This run uses the ASAP7 PDK with modified .lib files. The gates' delay, capacitance and power values were changed, so the results differ from those of the original ASAP7. The other PDK files (.lef, .gds, wire RC) are unchanged.

$ cat src/rtl/sha256_pkg.sv
// SHA-256 shared constants, schedule-stream FSM encoding and small-sigma helpers.
// Pure declarations: no latency, no flow control.
package sha256_pkg;

   localparam int WORD_WIDTH   = 32;
   localparam int BLOCK_WIDTH  = 16 * WORD_WIDTH;
   localparam int NUMBER_OF_Ks = 64;
   localparam int WIN_DEPTH    = 16;
   localparam int IDX_WIDTH    = $clog2(NUMBER_OF_Ks);
   localparam logic [IDX_WIDTH-1:0] LAST_IDX = IDX_WIDTH'(NUMBER_OF_Ks - 1);

   typedef enum logic [1:0] {
      W_IDLE   = 2'd0,
      W_STREAM = 2'd1,
      W_DONE   = 2'd2
   } w_state_e;

   // Rotations are spelled as concatenations because the word width is fixed at 32.
   function automatic logic [WORD_WIDTH-1:0] sha_sigma0_small(input logic [WORD_WIDTH-1:0] x);
      return {x[6:0], x[31:7]} ^ {x[17:0], x[31:18]} ^ {3'b000, x[31:3]};
   endfunction

   function automatic logic [WORD_WIDTH-1:0] sha_sigma1_small(input logic [WORD_WIDTH-1:0] x);
      return {x[16:0], x[31:17]} ^ {x[18:0], x[31:19]} ^ {10'b0, x[31:10]};
   endfunction

endpackage

$ cat src/rtl/gen_w_sched_calc.sv
// Next schedule word from the sliding window: s1(w14) + w9 + s0(w1) + w0 mod 2^32.
// Combinational, no flow control.
module gen_w_sched_calc
   import sha256_pkg::*;
(
   input  logic [WORD_WIDTH-1:0] i_win_0,
   input  logic [WORD_WIDTH-1:0] i_win_1,
   input  logic [WORD_WIDTH-1:0] i_win_9,
   input  logic [WORD_WIDTH-1:0] i_win_14,
   output logic [WORD_WIDTH-1:0] o_w_next
);

   logic [WORD_WIDTH-1:0] w_s0;
   logic [WORD_WIDTH-1:0] w_s1;

   assign w_s0     = sha_sigma0_small(i_win_1);
   assign w_s1     = sha_sigma1_small(i_win_14);
   assign o_w_next = w_s1 + i_win_9 + w_s0 + i_win_0;

endmodule

$ cat src/rtl/gen_w_stream.sv
// Streams W[0..63] from a padded block via a 16-word window; first word 1 cycle after go, one word/cycle.
// Holds everything while w_ready is low; optional stall counter under GEN_W_STREAM_STALL_CNT_EN.
module gen_w_stream
   import sha256_pkg::*;
(
   input  logic                   clock,
   input  logic                   reset,
   input  logic                   local_go_sig,
   input  logic [BLOCK_WIDTH-1:0] pad_reg,
   input  logic                   w_ready,
   output logic                   regop_w_valid,
   output logic [WORD_WIDTH-1:0]  regop_w_data,
   output logic [IDX_WIDTH-1:0]   regop_w_idx,
   output logic                   regop_w_done
`ifdef GEN_W_STREAM_STALL_CNT_EN
  ,output logic [15:0]            regop_stall_cnt
`endif
);

   w_state_e              r_state;
   logic [WORD_WIDTH-1:0] r_win [WIN_DEPTH];
   logic [IDX_WIDTH-1:0]  r_idx;
   logic [WORD_WIDTH-1:0] w_next;
   logic                  w_go;
   logic                  w_xfer;

   // Go is honoured only in IDLE, so a pulse during DONE is dropped.
   assign w_go   = (r_state == W_IDLE) && local_go_sig;
   assign w_xfer = (r_state == W_STREAM) && w_ready;

   gen_w_sched_calc u_calc (
      .i_win_0  (r_win[0]),
      .i_win_1  (r_win[1]),
      .i_win_9  (r_win[9]),
      .i_win_14 (r_win[14]),
      .o_w_next (w_next)
   );

   always_ff @(posedge clock) begin
      if (reset) begin
         r_state <= W_IDLE;
         r_idx   <= '0;
         for (int i = 0; i < WIN_DEPTH; i++) r_win[i] <= '0;
      end else begin
         case (r_state)
            W_IDLE: begin
               if (w_go) begin
                  for (int i = 0; i < WIN_DEPTH; i++)
                     r_win[i] <= pad_reg[BLOCK_WIDTH-1-WORD_WIDTH*i -: WORD_WIDTH];
                  r_idx   <= '0;
                  r_state <= W_STREAM;
               end
            end
            W_STREAM: begin
               if (w_xfer) begin
                  // The final word stays in r_win[0] so data holds through DONE.
                  if (r_idx == LAST_IDX) begin
                     r_state <= W_DONE;
                  end else begin
                     for (int i = 0; i < WIN_DEPTH-1; i++) r_win[i] <= r_win[i+1];
                     r_win[WIN_DEPTH-1] <= w_next;
                     r_idx <= r_idx + 1'b1;
                  end
               end
            end
            W_DONE: begin
               r_idx   <= '0;
               r_state <= W_IDLE;
            end
            default: r_state <= W_IDLE;
         endcase
      end
   end

   assign regop_w_valid = (r_state == W_STREAM);
   assign regop_w_done  = (r_state == W_DONE);
   assign regop_w_data  = r_win[0];
   assign regop_w_idx   = r_idx;

`ifdef GEN_W_STREAM_STALL_CNT_EN
   logic [15:0] r_stall_cnt;

   always_ff @(posedge clock) begin
      if (reset || w_go) begin
         r_stall_cnt <= '0;
      end else if ((r_state == W_STREAM) && !w_ready && (r_stall_cnt != 16'hFFFF)) begin
         r_stall_cnt <= r_stall_cnt + 16'd1;
      end
   end

   assign regop_stall_cnt = r_stall_cnt;
`endif

endmodule

$ cat config.mk
export PLATFORM = asap7
export DESIGN_NAME = gen_w_stream
export DESIGN_NICKNAME = d
export VERILOG_FILES = /design/src/rtl/sha256_pkg.sv /design/src/rtl/gen_w_sched_calc.sv /design/src/rtl/gen_w_stream.sv
export SDC_FILE = /design/constraint.sdc
export NUM_CORES = 1
export LEC_CHECK = 0
export BC_NLDM_LIB_FILES = /design/modified/asap7sc7p5t_AO_RVT_FF_nldm_211120.lib /design/modified/asap7sc7p5t_INVBUF_RVT_FF_nldm_220122.lib /design/modified/asap7sc7p5t_OA_RVT_FF_nldm_211120.lib /design/modified/asap7sc7p5t_SIMPLE_RVT_FF_nldm_211120.lib /design/modified/asap7sc7p5t_SEQ_RVT_FF_nldm_220123.lib
export BUFFER_PORTS_ARGS = -buffer_cell BUFx2_ASAP7_75t_R
export CAP_MARGIN = 40
export CELL_PAD_IN_SITES_DETAIL_PLACEMENT = 0
export CELL_PAD_IN_SITES_GLOBAL_PLACEMENT = 1
export CORE_ASPECT_RATIO = 0.75
export CORE_MARGIN = 3
export CORE_UTILIZATION = 47
export CORNER = BC
export CTS_BUF_LIST = BUFx4_ASAP7_75t_R
export CTS_CLUSTER_DIAMETER = 10
export DETAILED_ROUTE_END_ITERATION = 8
export HOLD_SLACK_MARGIN = 5.0
export PLACE_DENSITY = 0.95
export SLEW_MARGIN = 20
export SYNTH_ARGS = -nofsm -noshare
export SYNTH_HDL_FRONTEND = slang
export SYNTH_SLANG_ARGS = --single-unit
$ cat constraint.sdc
# times in ps, capacitances in fF
create_clock -name clock -period 350 [get_ports clock]
set_clock_uncertainty 5 [all_clocks]
set_input_delay 35 -clock clock [delete_from_list [all_inputs] [get_ports clock]]
set_output_delay 35 -clock clock [all_outputs]
set_load 2 [all_outputs]
$ cat asap7_excerpts/config.mk
# From asap7/config.mk (excerpt)
# A value set with ?= is a default, which the design's own settings replace.
export DONT_USE_CELLS          = *x1p*_ASAP7* *xp*_ASAP7*
export DONT_USE_CELLS          += SDF* ICG*
export IO_PLACER_H             ?= M4
export IO_PLACER_V             ?= M5
export PLACE_DENSITY ?= 0.60
export MIN_ROUTING_LAYER       ?= M2
export MIN_CLK_ROUTING_LAYER   ?= M4
export MAX_ROUTING_LAYER       ?= M7
$ cat asap7_excerpts/tech.lef
# From asap7/lef/asap7_tech_1x_201209.lef (excerpt)
LAYER M2
  TYPE ROUTING ;
  DIRECTION HORIZONTAL ;
  WIDTH 0.018 ;
  PITCH 0.045 0.036 ;
END M2
LAYER M3
  TYPE ROUTING ;
  DIRECTION VERTICAL ;
  PITCH 0.036 ;
  WIDTH 0.018 ;
END M3
LAYER M4
  TYPE ROUTING ;
  DIRECTION HORIZONTAL ;
  PITCH 0.048 ;
  WIDTH 0.024 ;
END M4
LAYER M5
  TYPE ROUTING ;
  DIRECTION VERTICAL ;
  PITCH 0.048 ;
  WIDTH 0.024 ;
END M5
LAYER M6
  TYPE ROUTING ;
  DIRECTION HORIZONTAL ;
  PITCH 0.064 ;
  WIDTH 0.032 ;
END M6
LAYER M7
  TYPE ROUTING ;
  DIRECTION VERTICAL ;
  PITCH 0.064 ;
  WIDTH 0.032 ;
  TYPE ROUTING ;
  DIRECTION VERTICAL ;
END M7
# From asap7/lef/asap7sc7p5t_28_R_1x_220121a.lef (excerpt)
SITE asap7sc7p5t
  CLASS CORE ;
  SIZE 0.054 BY 0.270 ;
END asap7sc7p5t
$ cat asap7_excerpts/setRC.tcl
# From asap7/setRC.tcl (excerpt)
# kohm/um and fF/um, for estimates until the routed wires are extracted.
set_layer_rc -layer M2 -resistance 4.62311E-02 -capacitance 1.84542E-01
set_layer_rc -layer M3 -resistance 3.63251E-02 -capacitance 1.53955E-01
set_layer_rc -layer M4 -resistance 2.03083E-02 -capacitance 1.89434E-01
set_layer_rc -layer M5 -resistance 1.93005E-02 -capacitance 1.71593E-01
set_layer_rc -layer M6 -resistance 1.18619E-02 -capacitance 1.76146E-01
set_layer_rc -layer M7 -resistance 1.25311E-02 -capacitance 1.47030E-01
set_wire_rc -signal -resistance 3.23151E-02 -capacitance 1.73323E-01
set_wire_rc -clock -resistance 5.13971E-02 -capacitance 1.44549E-01
$ cat asap7_excerpts/modified/cells.lib
/* Modified .lib (not the original ASAP7 values) */
/* Excerpt of the modified library that the flow read. It holds, for a selection of cell families,
   the type with the most instances after synthesis of run 1. It also covers part of the worst setup
   path after layout of run 1. Some of that path's arcs have their delay table, with only the index
   points near the path's slews and loads. Where several tables fit an arc's edges, the slowest sets
   its delay; tables that set no delay on this path are left out. Further tables are examples, with
   their first few index points only. All files have the units and conditions of the first. Other
   cells, attributes and tables are omitted. */
/* /design/modified/asap7sc7p5t_AO_RVT_FF_nldm_211120.lib (modified) */
library (asap7sc7p5t_AO_RVT_FF_nldm_211120) {
  delay_model : table_lookup;
  capacitive_load_unit (1,ff);
  leakage_power_unit : "1pW";
  time_unit : "1ps";
  voltage_unit : "1V";
  input_threshold_pct_fall : 50;
  input_threshold_pct_rise : 50;
  nom_voltage : 0.77;
  output_threshold_pct_fall : 50;
  output_threshold_pct_rise : 50;
  slew_lower_threshold_pct_fall : 10;
  slew_lower_threshold_pct_rise : 10;
  slew_upper_threshold_pct_fall : 90;
  slew_upper_threshold_pct_rise : 90;
  lu_table_template (delay_template_7x7_x1) {
    variable_1 : input_net_transition;
    variable_2 : total_output_net_capacitance;
  }
  power_lut_template (power_template_7x7_x1) {
    variable_1 : input_transition_time;
    variable_2 : total_output_net_capacitance;
  }
  cell (AO21x2_ASAP7_75t_R) {
    area : 0.10206;
    pin (Y) {
      direction : output;
      function : "(A1 * A2) + (B)";
      max_capacitance : 92.16;
      timing () {
        related_pin : "A1";
        timing_sense : positive_unate;
        timing_type : combinational;
        cell_fall (delay_template_7x7_x1) {
          index_1 ("20, 40");
          index_2 ("2.88, 5.76, 11.52");
          values ( \
            "25.4758, 29.7514, 37.1057", \
            "30.9737, 35.3204, 42.8888" \
          );
        }
      }
    }
    pin (A1) {
      direction : input;
      capacitance : 0.508101;
      rise_capacitance : 0.508101;
      fall_capacitance : 0.502584;
    }
    pin (A2) {
      direction : input;
      capacitance : 0.521158;
      rise_capacitance : 0.521095;
      fall_capacitance : 0.521158;
    }
    pin (B) {
      direction : input;
      capacitance : 0.521365;
      rise_capacitance : 0.515465;
      fall_capacitance : 0.521365;
    }
  }
  cell (AO22x1_ASAP7_75t_R) {
    area : 0.13122;
    leakage_power () {
      value : 68.2837;
    }
    pin (Y) {
      direction : output;
      function : "(A1 * A2) + (B1 * B2)";
      max_capacitance : 46.08;
      internal_power () {
        related_pin : "B2";
        when : "(!A1 * !A2 * B1)";
        rise_power (power_template_7x7_x1) {
          index_1 ("5, 10");
          index_2 ("0.72, 1.44, 2.88");
          values ( \
            "0.111279, 0.115829, 0.120765", \
            "0.107503, 0.111788, 0.116784" \
          );
        }
      }
    }
    pin (A1) {
      direction : input;
      capacitance : 0.340399;
      rise_capacitance : 0.340399;
      fall_capacitance : 0.340207;
    }
    pin (A2) {
      direction : input;
      capacitance : 0.369896;
      rise_capacitance : 0.365355;
      fall_capacitance : 0.369896;
    }
    pin (B1) {
      direction : input;
      capacitance : 0.360379;
      rise_capacitance : 0.360379;
      fall_capacitance : 0.356121;
    }
    pin (B2) {
      direction : input;
      capacitance : 0.382226;
      rise_capacitance : 0.382226;
      fall_capacitance : 0.381753;
    }
  }
}
/* /design/modified/asap7sc7p5t_INVBUF_RVT_FF_nldm_220122.lib (modified) */
library (asap7sc7p5t_INVBUF_RVT_FF_nldm_211120) {
  lu_table_template (delay_template_7x7_x1) {
    variable_1 : input_net_transition;
    variable_2 : total_output_net_capacitance;
  }
  cell (BUFx2_ASAP7_75t_R) {
    area : 0.0729;
    leakage_power () {
      value : 159.171;
    }
    pin (Y) {
      direction : output;
      function : "A";
      max_capacitance : 92.16;
      timing () {
        related_pin : "A";
        timing_sense : positive_unate;
        timing_type : combinational;
        cell_rise (delay_template_7x7_x1) {
          index_1 ("5, 10");
          index_2 ("1.44, 2.88, 5.76");
          values ( \
            "9.62475, 11.3593, 14.4352", \
            "10.7812, 12.5114, 15.5891" \
          );
        }
      }
    }
    pin (A) {
      direction : input;
      capacitance : 0.41547;
      rise_capacitance : 0.41547;
      fall_capacitance : 0.415228;
    }
  }
  cell (INVx1_ASAP7_75t_R) {
    area : 0.04374;
    leakage_power () {
      value : 32.9424;
    }
    pin (Y) {
      direction : output;
      function : "!A";
      max_capacitance : 46.08;
      timing () {
        related_pin : "A";
        timing_sense : negative_unate;
        timing_type : combinational;
        cell_rise (delay_template_7x7_x1) {
          index_1 ("5, 10");
          index_2 ("0.72, 1.44");
          values ( \
            "5.50842, 7.60293", \
            "7.07598, 9.38648" \
          );
        }
      }
    }
    pin (A) {
      direction : input;
      capacitance : 0.55381;
      rise_capacitance : 0.553779;
      fall_capacitance : 0.55381;
    }
  }
}
/* /design/modified/asap7sc7p5t_OA_RVT_FF_nldm_211120.lib (modified) */
library (asap7sc7p5t_OA_RVT_FF_nldm_211120) {
  lu_table_template (delay_template_7x7_x1) {
    variable_1 : input_net_transition;
    variable_2 : total_output_net_capacitance;
  }
  power_lut_template (power_template_7x7_x1) {
    variable_1 : input_transition_time;
    variable_2 : total_output_net_capacitance;
  }
  cell (OA21x2_ASAP7_75t_R) {
    area : 0.10206;
    leakage_power () {
      value : 121.945;
    }
    pin (Y) {
      direction : output;
      function : "(A1 * B) + (A2 * B)";
      max_capacitance : 92.16;
      timing () {
        related_pin : "B";
        timing_sense : positive_unate;
        timing_type : combinational;
        when : "(A1 * A2)";
        cell_fall (delay_template_7x7_x1) {
          index_1 ("5, 10");
          index_2 ("1.44, 2.88");
          values ( \
            "7.6053, 8.87648", \
            "8.62247, 9.87791" \
          );
        }
      }
      internal_power () {
        related_pin : "B";
        when : "(!A1 * A2)";
        rise_power (power_template_7x7_x1) {
          index_1 ("5, 10");
          index_2 ("1.44, 2.88, 5.76");
          values ( \
            "0.294063, 0.307672, 0.322836", \
            "0.286072, 0.298778, 0.314748" \
          );
        }
      }
    }
    pin (A1) {
      direction : input;
      capacitance : 0.550338;
      rise_capacitance : 0.543007;
      fall_capacitance : 0.550338;
    }
    pin (A2) {
      direction : input;
      capacitance : 0.577156;
      rise_capacitance : 0.577156;
      fall_capacitance : 0.577095;
    }
    pin (B) {
      direction : input;
      capacitance : 0.566326;
      rise_capacitance : 0.566326;
      fall_capacitance : 0.560034;
    }
  }
}
/* /design/modified/asap7sc7p5t_SIMPLE_RVT_FF_nldm_211120.lib (modified) */
library (asap7sc7p5t_SIMPLE_RVT_FF_nldm_250407) {
  lu_table_template (delay_template_7x7) {
    variable_1 : input_net_transition;
    variable_2 : total_output_net_capacitance;
  }
  cell (AND2x2_ASAP7_75t_R) {
    area : 0.08748;
    pin (Y) {
      direction : output;
      function : "(A * B)";
      max_capacitance : 92.16;
      timing () {
        related_pin : "B";
        timing_sense : positive_unate;
        timing_type : combinational;
        cell_fall (delay_template_7x7) {
          index_1 ("5, 10");
          index_2 ("1.44, 2.88");
          values ( \
            "9.3327, 10.8356", \
            "10.4329, 11.936" \
          );
        }
      }
    }
    pin (A) {
      direction : input;
      capacitance : 0.424145;
      rise_capacitance : 0.424145;
      fall_capacitance : 0.415677;
    }
    pin (B) {
      direction : input;
      capacitance : 0.432758;
      rise_capacitance : 0.432104;
      fall_capacitance : 0.432758;
    }
  }
  cell (AND3x1_ASAP7_75t_R) {
    area : 0.08748;
    cell_leakage_power : 104.461;
    leakage_power () {
      value : 104.461;
    }
    pin (Y) {
      direction : output;
      function : "(A * B * C)";
      max_capacitance : 46.08;
    }
    pin (A) {
      direction : input;
      capacitance : 0.489991;
      rise_capacitance : 0.489316;
      fall_capacitance : 0.489991;
    }
    pin (B) {
      direction : input;
      capacitance : 0.459335;
      rise_capacitance : 0.459335;
      fall_capacitance : 0.450957;
    }
    pin (C) {
      direction : input;
      capacitance : 0.484063;
      rise_capacitance : 0.484063;
      fall_capacitance : 0.475108;
    }
  }
  cell (FAx1_ASAP7_75t_R) {
    area : 0.20412;
    cell_leakage_power : 276.317;
    leakage_power () {
      value : 276.317;
    }
    pin (CON) {
      direction : output;
      function : "(!A * !B) + (!A * !CI) + (!B * !CI)";
      max_capacitance : 46.08;
    }
    pin (SN) {
      direction : output;
      function : "(A * B * !CI) + (A * !B * CI) + (!A * B * CI) + (!A * !B * !CI)";
      max_capacitance : 46.08;
      timing () {
        related_pin : "CI";
        timing_sense : positive_unate;
        timing_type : combinational;
        when : "(!A * B)";
        cell_fall (delay_template_7x7) {
          index_1 ("5, 10");
          index_2 ("1.44, 2.88");
          values ( \
            "33.2617, 50.1979", \
            "34.6139, 51.6085" \
          );
        }
      }
    }
    pin (A) {
      direction : input;
      capacitance : 2.04328;
      rise_capacitance : 2.04328;
      fall_capacitance : 2.0414;
    }
    pin (B) {
      direction : input;
      capacitance : 2.24198;
      rise_capacitance : 2.23871;
      fall_capacitance : 2.24198;
    }
    pin (CI) {
      direction : input;
      capacitance : 1.65129;
      rise_capacitance : 1.64904;
      fall_capacitance : 1.65129;
    }
  }
  cell (NAND2x1_ASAP7_75t_R) {
    area : 0.08748;
    cell_leakage_power : 65.7205;
    leakage_power () {
      value : 65.7205;
    }
    pin (Y) {
      direction : output;
      function : "(!A) + (!B)";
      max_capacitance : 46.08;
      timing () {
        related_pin : "A";
        timing_sense : negative_unate;
        timing_type : combinational;
        cell_rise (delay_template_7x7) {
          index_1 ("5, 10, 20");
          index_2 ("0.72, 1.44");
          values ( \
            "5.04071, 6.34218", \
            "6.10609, 7.41533", \
            "7.9913, 9.54908" \
          );
        }
      }
    }
    pin (A) {
      direction : input;
      capacitance : 0.852394;
      rise_capacitance : 0.852394;
      fall_capacitance : 0.825795;
    }
    pin (B) {
      direction : input;
      capacitance : 0.853634;
      rise_capacitance : 0.852363;
      fall_capacitance : 0.853634;
    }
  }
  cell (NOR2x1_ASAP7_75t_R) {
    area : 0.08748;
    cell_leakage_power : 48.1665;
    leakage_power () {
      value : 48.1665;
    }
    pin (Y) {
      direction : output;
      function : "(!A * !B)";
      max_capacitance : 46.08;
      timing () {
        related_pin : "A";
        timing_sense : negative_unate;
        timing_type : combinational;
        cell_rise (delay_template_7x7) {
          index_1 ("5, 10, 20");
          index_2 ("0.72, 1.44, 2.88");
          values ( \
            "7.55087, 9.65316, 13.765", \
            "8.90717, 11.0766, 15.2089", \
            "10.6545, 13.241, 17.8328" \
          );
        }
      }
    }
    pin (A) {
      direction : input;
      capacitance : 0.729925;
      rise_capacitance : 0.705343;
      fall_capacitance : 0.729925;
    }
    pin (B) {
      direction : input;
      capacitance : 0.739807;
      rise_capacitance : 0.739807;
      fall_capacitance : 0.738494;
    }
  }
  cell (OR2x2_ASAP7_75t_R) {
    area : 0.08748;
    cell_leakage_power : 131.363;
    leakage_power () {
      value : 131.363;
    }
    pin (Y) {
      direction : output;
      function : "(A) + (B)";
      max_capacitance : 92.16;
      timing () {
        related_pin : "A";
        timing_sense : positive_unate;
        timing_type : combinational;
        cell_rise (delay_template_7x7) {
          index_1 ("5, 10, 20");
          index_2 ("1.44, 2.88");
          values ( \
            "9.85575, 11.4809", \
            "10.9326, 12.5536", \
            "12.9623, 14.5831" \
          );
        }
      }
    }
    pin (A) {
      direction : input;
      capacitance : 0.419107;
      rise_capacitance : 0.409903;
      fall_capacitance : 0.419107;
    }
    pin (B) {
      direction : input;
      capacitance : 0.417591;
      rise_capacitance : 0.417591;
      fall_capacitance : 0.417174;
    }
  }
  cell (XNOR2x2_ASAP7_75t_R) {
    area : 0.16038;
    cell_leakage_power : 158.996;
    leakage_power () {
      value : 158.996;
    }
    pin (Y) {
      direction : output;
      function : "(A * B) + (!A * !B)";
      max_capacitance : 92.16;
    }
    pin (A) {
      direction : input;
      capacitance : 0.85497;
      rise_capacitance : 0.849906;
      fall_capacitance : 0.85497;
    }
    pin (B) {
      direction : input;
      capacitance : 0.801329;
      rise_capacitance : 0.801329;
      fall_capacitance : 0.725391;
    }
  }
  cell (XOR2x2_ASAP7_75t_R) {
    area : 0.16038;
    pin (Y) {
      direction : output;
      function : "(A * !B) + (!A * B)";
      max_capacitance : 92.16;
      timing () {
        related_pin : "B";
        timing_sense : positive_unate;
        timing_type : combinational;
        when : "!A";
        cell_fall (delay_template_7x7) {
          index_1 ("40, 80");
          index_2 ("1.44, 2.88, 5.76");
          values ( \
            "17.8262, 19.6158, 22.5442", \
            "21.8159, 23.6962, 26.713" \
          );
        }
      }
    }
    pin (A) {
      direction : input;
      capacitance : 0.786703;
      rise_capacitance : 0.725788;
      fall_capacitance : 0.786703;
    }
    pin (B) {
      direction : input;
      capacitance : 0.854575;
      rise_capacitance : 0.854575;
      fall_capacitance : 0.849408;
    }
  }
}
/* /design/modified/asap7sc7p5t_SEQ_RVT_FF_nldm_220123.lib (modified) */
library (asap7sc7p5t_SEQ_RVT_FF_nldm_220123) {
  lu_table_template (delay_template_7x7) {
    variable_1 : input_net_transition;
    variable_2 : total_output_net_capacitance;
  }
  power_lut_template (passive_power_template_7x1) {
    variable_1 : input_transition_time;
  }
  cell (DFFHQNx1_ASAP7_75t_R) {
    area : 0.2916;
    leakage_power () {
      value : 266.735;
    }
    pin (QN) {
      direction : output;
      function : "IQN";
      max_capacitance : 46.08;
      timing () {
        related_pin : "CLK";
        timing_sense : non_unate;
        timing_type : rising_edge;
        cell_rise (delay_template_7x7) {
          index_1 ("5, 10");
          index_2 ("2.88, 5.76, 11.52");
          values ( \
            "25.5197, 30.9897, 40.5647", \
            "26.4433, 31.9256, 41.5084" \
          );
        }
      }
    }
    pin (CLK) {
      direction : input;
      capacitance : 0.428048;
      rise_capacitance : 0.424308;
      fall_capacitance : 0.428048;
      internal_power () {
        when : "(!D * !QN)";
        fall_power (passive_power_template_7x1) {
          index_1 ("5, 10, 20");
          values ( \
            "0.635046, 0.62992, 0.625358" \
          );
        }
      }
    }
    pin (D) {
      direction : input;
      capacitance : 0.509507;
      rise_capacitance : 0.509507;
      fall_capacitance : 0.50779;
    }
    ff (IQN,IQNN) {
      clocked_on : "CLK";
      next_state : "!D";
    }
  }
}
# results with the modified .lib
# Word level (Yosys, flattened, before mapping)
# Memories as Yosys holds them, arrays and structs flattened.
# Cells that the tools add are included.
[totals] ff_bits=8 ramBits=512 in_bits=516 out_inout_bits=40 wordCells=107 n_memories=1
[mem_list] name="r_win" words=16 width=32 read_ports=16 rd_clocked_by_memory_dff=0 write_ports=16 line_no="gen_w_stream.sv:21" source="logic [WORD_WIDTH-1:0] r_win [WIN_DEPTH];"
[op_classes] add_sub_neg=4 eq_ne=7 n_mux=51 bitwise=36 reduce_logical=6
[op_table] cell="$mux 32" n=32
[op_table] cell="$add 32x32->32" n=3
[op_table] cell="$xor 32x32->32" n=2
[op_table] cell="$or 1x1->1" n=32
[op_table] cell="$xor 32x22->32" n=1
[op_table] cell="$xor 32x29->32" n=1
[op_table] cell="$mux 6" n=3
[op_table] cell="$pmux 6 s3" n=1
[op_table] cell="$mux 1" n=11
[op_table] cell="$add 6x1->6 const B" n=1
[op_table] cell="$eq 6x6->1 const B" n=1
[op_table] cell="$mux 2" n=3
[op_table] cell="$ne 2x1->1 const B" n=2
[op_table] cell="$ne 2x2->1 const B" n=2
[op_table] cell="$pmux 2 s2" n=1
[op_table] cell="$reduce_and 4->1" n=1
[op_table] cell="$reduce_and 3->1" n=1
[op_table] cell="$reduce_bool 3->1" n=1
[op_table] cell="$eq 2x1->1 const B" n=1
[op_table] cell="$eq 2x2->1 const B" n=1
[op_table] cell="$logic_and 1x1->1" n=2
[op_table] cell="$logic_not 2->1" n=1

# Longest topological paths before layout
# Gate-level depths: netlist of run 1.
[depth] word_depth=8 mapped_depth=16 ltp_nobuf=15

# Modules after synthesis
# A second synthesis of run 1 with hierarchy kept.
[hier_totals] hier_cells=2860 area_unflattened_um2=406.884
[modules_own_cells] module="gen_w_stream" instances=1 cells_per_inst=2265 area_per_inst_um2=333.532 seq_area_each_um2=151.632
[modules_own_cells] module="gen_w_sched_calc" instances=1 cells_per_inst=595 area_per_inst_um2=73.352 seq_area_each_um2=0.000

# Worst setup path before layout of run 1
# No wires, ideal clock.
[synth_path] path_type="reg2reg" startpoint="mem r_win[14][15], in the netlist r_win[0][463]" endpoint="mem r_win[15][18], in the netlist r_win[0][498]" setup_ps=9.0 t_arrival_ps=307.3 required_ps=336.0 slack_ps=28.7 stages_incl_launch_ff=14 n_path_buf=1 period_less_slack_ps=321.3 path_cell_list="DFFHQNx1 BUFx2 XOR2x2 XNOR2x2 FAx1 FAx1 XOR2x2 AND2x2 OA21x2 AO221x2 AO21x2 AO21x1 XOR2x2 AO21x2"
[synth_lines] item="start, declared" line_no="gen_w_stream.sv:21"

# The excerpt's cells in the synthesized netlist of run 1
[synth_cells_by_type] cell_type="DFFHQNx1" n=520 total_area_um2=151.632
[synth_cells_by_type] cell_type="INVx1" n=420 total_area_um2=18.371
[synth_cells_by_type] cell_type="OA21x2" n=357 total_area_um2=36.435
[synth_cells_by_type] cell_type="BUFx2" n=316 total_area_um2=23.036
[synth_cells_by_type] cell_type="AND3x1" n=248 total_area_um2=21.695
[synth_cells_by_type] cell_type="AO22x1" n=225 total_area_um2=29.524
[synth_cells_by_type] cell_type="NAND2x1" n=192 total_area_um2=16.796
[synth_cells_by_type] cell_type="XNOR2x2" n=128 total_area_um2=20.529
[synth_cells_by_type] cell_type="FAx1" n=62 total_area_um2=12.655
[synth_cells_by_type] cell_type="AND2x2" n=57 total_area_um2=4.986
[synth_cells_by_type] cell_type="XOR2x2" n=48 total_area_um2=7.698
[synth_cells_by_type] cell_type="NOR2x1" n=16 total_area_um2=1.400
[synth_cells_by_type] cell_type="OR2x2" n=15 total_area_um2=1.312
[synth_cells_by_type] cell_type="AO21x2" n=3 total_area_um2=0.306
[synth_cells_by_type] cell_type="other types (25)" n=610 total_area_um2=84.141
[synth_cells_by_type] cell_type="all cells" n=3217 total_area_um2=430.518

# Cell delays on the worst setup path of the routed design of run 1
# Loads are pin plus wire capacitance. Wire resistance can move a delay away from a plain table lookup.
[layout_launch] path_type="reg2reg" launch_clk_at_ps=57.6
[layout_arcs] cell_type="DFFHQNx1" arc="CLK -> QN" edge_in_out="rise -> rise" wire_delay_in_ps=0.0 in_slew_ps=9.5 load_cap_fF=4.80 cell_delay_ps=29.7
[layout_arcs] cell_type="XOR2x2" arc="B -> Y" edge_in_out="rise -> rise" wire_delay_in_ps=0.3 in_slew_ps=23.2 load_cap_fF=0.87 cell_delay_ps=19.0
[layout_arcs] cell_type="XNOR2x2" arc="B -> Y" edge_in_out="rise -> fall" wire_delay_in_ps=0.1 in_slew_ps=5.0 load_cap_fF=1.88 cell_delay_ps=17.2
[layout_arcs] cell_type="FAx1" arc="CI -> SN" edge_in_out="fall -> fall" wire_delay_in_ps=0.2 in_slew_ps=6.9 load_cap_fF=2.11 cell_delay_ps=41.4
[layout_arcs] cell_type="FAx1" arc="A -> SN" edge_in_out="fall -> fall" wire_delay_in_ps=0.1 in_slew_ps=43.1 load_cap_fF=3.94 cell_delay_ps=70.5
[layout_arcs] cell_type="XOR2x2" arc="B -> Y" edge_in_out="fall -> fall" wire_delay_in_ps=0.4 in_slew_ps=76.7 load_cap_fF=2.32 cell_delay_ps=22.5
[layout_arcs] cell_type="AND2x2" arc="B -> Y" edge_in_out="fall -> fall" wire_delay_in_ps=0.2 in_slew_ps=8.5 load_cap_fF=1.27 cell_delay_ps=9.9
[layout_arcs] cell_type="OA21x2" arc="B -> Y" edge_in_out="fall -> fall" wire_delay_in_ps=0.1 in_slew_ps=4.6 load_cap_fF=0.52 cell_delay_ps=6.7
[layout_arcs] cell_type="AO221x2" arc="A2 -> Y" edge_in_out="fall -> fall" wire_delay_in_ps=0.0 in_slew_ps=3.8 load_cap_fF=5.17 cell_delay_ps=32.8
[layout_arcs] cell_type="AO21x2" arc="A1 -> Y" edge_in_out="fall -> fall" wire_delay_in_ps=1.5 in_slew_ps=22.4 load_cap_fF=3.36 cell_delay_ps=26.7
[layout_arcs] cell_type="AO21x1" arc="A1 -> Y" edge_in_out="fall -> fall" wire_delay_in_ps=0.4 in_slew_ps=13.9 load_cap_fF=1.03 cell_delay_ps=18.5
[layout_arcs] cell_type="XOR2x2" arc="B -> Y" edge_in_out="fall -> rise" wire_delay_in_ps=0.1 in_slew_ps=9.2 load_cap_fF=0.65 cell_delay_ps=16.1
[layout_arcs] cell_type="AO21x2" arc="A2 -> Y" edge_in_out="rise -> rise" wire_delay_in_ps=0.1 in_slew_ps=4.5 load_cap_fF=0.54 cell_delay_ps=13.9
[layout_path_end] t_arrival_ps=386.1 required_ps=394.8 slack_ps=8.7

# results with the modified .lib
==> run metrics, run 1 <==
status completed; Initial Utilization 0.476; Tightest Pin Transition 259 ps; nets 5,210; vias per cell 8.00; DRC Markers 0; footprint of the multi-input gates 238 µm²; sw frac 0.319; Num CTS Buffers 103; Final Hold Viols 0; Final period util 0.975; FF-to-FF End r_win[0][498]; Inserted Diodes 0; IO Count 556; FP Rows 96; Clock Tree Buf Depth 3; Comb pwr share 0.504; Syn Std Cell Area 431 µm²; Worst path slowest cell FAx1; H-tree levels 3; WS Path Type flip-flop to flip-flop; final setup vio count 0; DIE WIDTH 40.9 µm; synth top area cells DFFHQNx1 35%, OA21x2 8.5%, AO22x1 6.9%; vias in the first global route 34,100; P&R area growth vs syn 28.3%; worst reg2reg path startpoint r_win[0][463]; synthesized instance count 3,217; share of layout cells above drive strength 1 0.560; clock power share 0.210; pwr dens 15,200 mW/mm²; Vias 39,500; post-route ant nets 0; CTS resizes 0; Critical Path Start Type flip-flop; total congestion overflow 0; crit path max fanout 6; Syn Nets 3,795; Seq pwr share 0.285; area of the core 904 µm²; internal power 0.00570 W; Reg clk slew, reported paths 9 ps; Max VDD drop 8760 µV; WP data arrival 386 ps; Tmin final 341 ps; Initial DRC Count 1,279; Worst EP required 395 ps; Worst path most repeated cell XOR2x2; crit-path cells XOR2x2 > XNOR2x2 > FAx1 > FAx1 > XOR2x2 > AND2x2 > OA21x2 > AO221x2 > AO21x2 > AO21x1 > XOR2x2 > AO21x2; GPL Wtd Cong 0.623; first-pass GRT wire length 21,300 µm; unrepaired setup endpoints after global routing false; IO Port Bufs 555; Leakage 487 nW; drt wl/cell 3.23 µm; slew margin rel. 0.190; crit path launch r_win[0][463]; P_sw 0.00268 W; placed inst area 462 µm²; Fill cells 3,917; Setup TNS 0 ps; commonest non-fill, non-tap cell in the layout BUFx2; CTS sink cnt 520; total global routing track utilization 0.134; worst min path class input port to flip-flop; Seq cells post-synth 520; final instance area 552 µm²; critical path endpoint r_win[0][498]; R2R setup slack 9 ps; Max Clock Freq 2930 MHz; worst setup margin 8.66 ps; largest area contributor in the netlist DFFHQNx1; die area 0.00132 mm²; die height 32.2 µm; Ys Warns 1; CTS tree built; crit path capture type flip-flop; DP Worst Slack 5.96 ps; Post-Route WL 15,900 µm; root buf cell BUFx4; Max Slew Vio Count 0; Synth cell types 39; Syn Area/Cell 0.134 µm²; Post-DP HPWL 11,200 µm; Yosys top cell area share 0.352; most frequent cells in the layout 1,566 x BUFx2, 520 x DFFHQNx1, 419 x INVx1; Worst R2R Path Depth 12; Clk Latency, worst-skew pair 59 ps; Max Cap Viol 0; largest net degree at the start of global routing 152; Sequential Area 152 µm²; Critical Path Max Stage Delay 71 ps; first drt pass iteration count 4; sequential area share after synthesis 0.352
[stage by stage]
step           hold WS (ps)  total power (W)  utilization  std cells
3_5_place_dp           16.0          0.00631        0.511       3752
6_report               8.30          0.00838        0.611       4933
2_1_floorplan          14.9          0.00576            -       3217
5_1_grt                5.00          0.00856        0.611       4933
4_1_cts               -6.52          0.00821        0.592       4702
3_3_place_gp           15.8          0.00629        0.509       3748
[how the worst min path moves through the flow]
stage / slack (ps) / from / end / cells past startpoint
after detailed placement: 16 / regop_w_idx[3] / regop_w_idx[3] / 1
after global routing: 5 / pad_reg[149] / r_win[0][373] / 6
after floorplan: 15 / regop_w_idx[3] / regop_w_idx[3] / 1
after global placement: 16 / regop_w_idx[3] / regop_w_idx[3] / 1
after CTS: -7 / pad_reg[393] / r_win[0][105] / 3
final: 8 / pad_reg[56] / r_win[0][472] / 5
[cells in the mapped netlist, drive strengths merged]
cell type	instances
OA22	2
AOI21	14
NOR3	3
NOR2	16
AO32	2
OR2	15
AO221	113
AOI211	167
AND4	7
AND3	248
AO21	46
OAI21	9
OA211	175
AND2	57
AO31	3
AND5	1
AOI22	3
XOR2	48
MAJ	31
OA33	3
OAI22	1
OA221	2
NAND3	2
XNOR2	130
OR3	15
AO22	225
DFFHQN	520
OA31	2
OA21	357
OR4	7
BUF	316
FA	62
NAND2	192
INV	422
AO211	1
[cell families (layout without fill, tap and decap cells)]
group	count (synthesis)	after routing	synth area share
adders and majority gates	93	93	0.0388
DFF	520	520	0.352
xor gates and xnor gates	178	178	0.0664
buffers and inverters	738	2213	0.0965
AOI/OAI and AO/OA	1125	1125	0.330
and+or+nand+nor	563	563	0.116
[per-layer routing]
metal	vias to the layer above	wire, µm	part of all wire	global-route usage
M1	14000	-	-	-
M4	817	2220	0.14	0.0566
M5	14	1600	0.10	0.0857
M7	-	0	0	0
M3	3923	7390	0.46	0.253
M6	0	18	0.0011	0.0000460
M2	20800	4680	0.29	0.265
[state kept, by name, indices dropped and copies added (netlist names)]
name         cells
r_state          2
r_win          512
regop_w_idx      6
[worst max-delay path, delay by kind of cell (launching register included)]
kind                     cells  cell delay [ps]
AND/OR/NAND/NOR              1               10
AO/OA/AOI/OAI                5               99
XOR/XNOR                     4               75
adder cells (fa/ha/maj)      2              112
flip-flops                   1               30
[power groups by stage]
| stage | sequential [W] | clock (W) | combinational (W) |
|---|---|---|---|
| floorplan | 0.00238 | 0 | 0.00339 |
| global placement | 0.00242 | 0 | 0.00386 |
| detailed placement | 0.00242 | 0 | 0.00389 |
| CTS | 0.00238 | 0.00174 | 0.00409 |
| global route | 0.00240 | 0.00183 | 0.00433 |
| finish | 0.00239 | 0.00176 | 0.00423 |
[layout make-up]
cell class | count | area share
multi-input cells | 1959 | 0.430
inverters | 422 | 0.0335
repair buffers | 1626 | 0.220
clock buffers | 141 | 0.0261
flip-flops and latches | 520 | 0.275
clock inverters | 24 | 0.00314
well taps | 241 | 0.0127
[repair_timing]
action,in CTS,in global routing
endpoints found under the hold margin,514,150
hold buffers,785,227
setup buffers,0,3
endpoints found under the setup margin,0,10
(Power assumes the default switching activity.)
==> run 2, diff against run 1 <==
Settings changed: PLACE_DENSITY 0.95 to default, PLACE_DENSITY_LB_ADDON from default to 0.3.
# results with the modified .lib
==> run metrics, run 2 (synthesis gave the netlist of run 1 again) <==
GPL Wtd Cong 0.628 (+0.80%); R2R setup slack 6 ps (-3 ps); DR WL M4 1950 µm (-12%); FF-to-FF End r_win[0][509]; unrepaired setup endpoints after global routing true; WP data arrival 389 ps (+3 ps); worst hold path cell count 4 (-1); Worst R2R Path Depth 12 (unchanged); Initial Utilization 0.476 (unchanged); DIE WIDTH 40.9 µm (unchanged); CP top delay family adder cells; WS Path Type flip-flop to flip-flop; critical path depth 12 (unchanged); area of the core 904 µm² (unchanged); Initial DRC Count 981 (-23%); crit path capture type flip-flop; pwr dens 15,200 mW/mm² (+0.45%); Clk Latency, worst-skew pair 59 ps (about the same); M3 WL 7100 µm (-3.9%); largest net degree at the start of global routing 117 (-23%); FP Rows 96 (unchanged); vias in the first global route 34,600 (+1.5%); nets 5,199 (-0.21%); drt wl/cell 3.16 µm (-2.1%); CTS sink cnt 520 (unchanged); Max Clock Freq 2910 MHz (-0.83%); DRC Markers 0 (unchanged); P_sw 0.00267 W (-0.17%); CTS resizes 0 (unchanged); hold path start pad_reg[29]; Reg clk slew, reported paths 9 ps (about the same); CTS tree built; Clock Tree Buf Depth 3 (unchanged); Num CTS Buffers 105 (+1.9%); Hold Path End r_win[0][509]; Max Slew Vio Count 0 (unchanged); slew margin rel. 0.0589 (-0.131); status completed; Buf/Inv on CP 0 (unchanged); Inserted Diodes 0 (unchanged); Post-DP HPWL 11,500 µm (+2.2%); Critical Path Max Stage Delay 68 ps (-3 ps); Leakage 490 nW (+0.53%); total global routing track utilization 0.133 (-0.000329); share of layout cells above drive strength 1 0.559 (about the same); Biggest register r_win; clock power share 0.213 (+0.003); Final period util 0.983 (+0.00818); worst reg2reg path startpoint r_win[0][473]; post-route ant nets 0 (unchanged); P&R area growth vs syn 28.4%; Seq pwr share 0.283 (-0.002); total placed cells including tap cells 3,753 (+0.027%); final setup vio count 0 (unchanged); vias per cell 7.88 (-1.5%); Comb pwr share 0.503 (about the same); Tightest Pin Transition 301 ps (+41.8 ps); IO Count 556 (unchanged); Max Cap Viol 0 (unchanged); die area 0.00132 mm² (unchanged); crit-path cells XOR2x2 > XNOR2x2 > FAx1 > FAx1 > XNOR2x2 > OR4x1 > AO211x2 > AO21x1 > AO21x1 > OA221x2 > OR4x1 > AOI22x1; commonest non-fill, non-tap cell in the layout BUFx2; Vias 38,800 (-1.7%); Tmin final 344 ps (+2.86 ps); H-tree levels 3 (unchanged); die height 32.2 µm (unchanged); first drt pass iteration count 5 (+1); sw frac 0.317 (-0.00236); root buf cell BUFx4; worst min path class input port to flip-flop; Worst path slowest cell FAx1; Hold WS 8.59 ps (+0.292 ps); Critical Path Start Type flip-flop; Post-Route WL 15,500 µm (-2.3%); crit path max fanout 5 (-1); Finished Layout Cells 4,926 (-0.14%); total congestion overflow 0 (unchanged); max reg flops 512 (unchanged); first-pass GRT wire length 21,400 µm (+0.50%); most frequent cells in the layout 1,549 x BUFx2, 520 x DFFHQNx1, 419 x INVx1; Worst EP required 395 ps (about the same); Final Hold Viols 0 (unchanged); Max VDD drop 7670 µV (-12%); M2 wire length 5020 µm (+7.2%); internal power 0.00576 W (+0.92%); IO Port Bufs 555 (unchanged)
-- run 2: changes by cell type in the layout (fill, tap and decap cells not counted) --
cell	before	now
AND3x1	246	245
BUFx4	141	147
BUFx16f	5	11
CKINVDCx5p33	1	0
AND3x2	0	1
INVx5	0	1
BUFx6f	13	9
INVx2	22	23
INVx4	2	1
BUFx3	42	44
BUFx2	1566	1549
-- run 2: what timing repair did --
item | in CTS | in global routing
endpoints found under the hold margin | 513 | 126
hold buffers | 787 | 208
setup buffers | 0 | 7
setup endpoints to repair | 0 | 10
-- run 2: power groups by stage --
stage	clock network (W)	logic [W]	registers, W
CTS	0.00179	0.00411	0.00239
global placement	0	0.00386	0.00242
finish	0.00180	0.00424	0.00239
global route	0.00187	0.00435	0.00240
detailed placement	0	0.00391	0.00243
floorplan	0	0.00339	0.00238
-- run 2: worst register-to-register path, delay by kind of cell, from the launching register on --
kind,cells,stage delay (ps)
XOR/XNOR,3,58
adder cells (fa/ha/maj),2,111
flip-flops,1,31
AO/OA/AOI/OAI,5,94
AND/OR/NAND/NOR,2,38
-- run 2: layout make-up --
class | count | area (µm²)
Clock buffer | 147 | 15.0
Tap cell | 241 | 7.03
Inverter | 422 | 18.5
Multi-Input combinational cell | 1959 | 238
Fill cell | 4616 | 351
Timing Repair Buffer | 1613 | 122
Clock inverter | 24 | 1.49
Sequential cell | 520 | 152
-- run 2: stage by stage --
stage	setup TNS [ps]	setup WS [ps]	power, W	utilization	instance area, µm²
after floorplan	0	28.7	0.00576	-	431
after global placement	0	3.20	0.00629	0.508	460
after detailed placement	0	1.80	0.00633	0.512	463
after CTS	0	0.995	0.00828	0.594	537
after global routing	-0.857	-0.857	0.00862	0.612	553
final	0	5.79	0.00843	0.612	553
-- run 2: routing by layer --
metal  up-vias  GRT usage  part of all wire
M5           8     0.0788             0.095
M2       20900      0.269              0.32
M3        3205      0.253              0.46
M1       13900          -                 -
M7           -          0                 0
M4         778     0.0572              0.13
M6           0          0           0.00019
-- run 2: how the worst max path moves through the flow --
stage / start / endpoint / slack [ps]
finish: r_win[0][473] / r_win[0][509] / 6
global route: r_win[0][312] / r_win[0][509] / -0.9
CTS: r_win[0][474] / r_win[0][509] / 1
detailed placement: r_win[0][479] / r_win[0][508] / 2
global placement: r_win[0][479] / r_win[0][508] / 3
floorplan: r_win[0][463] / r_win[0][498] / 29
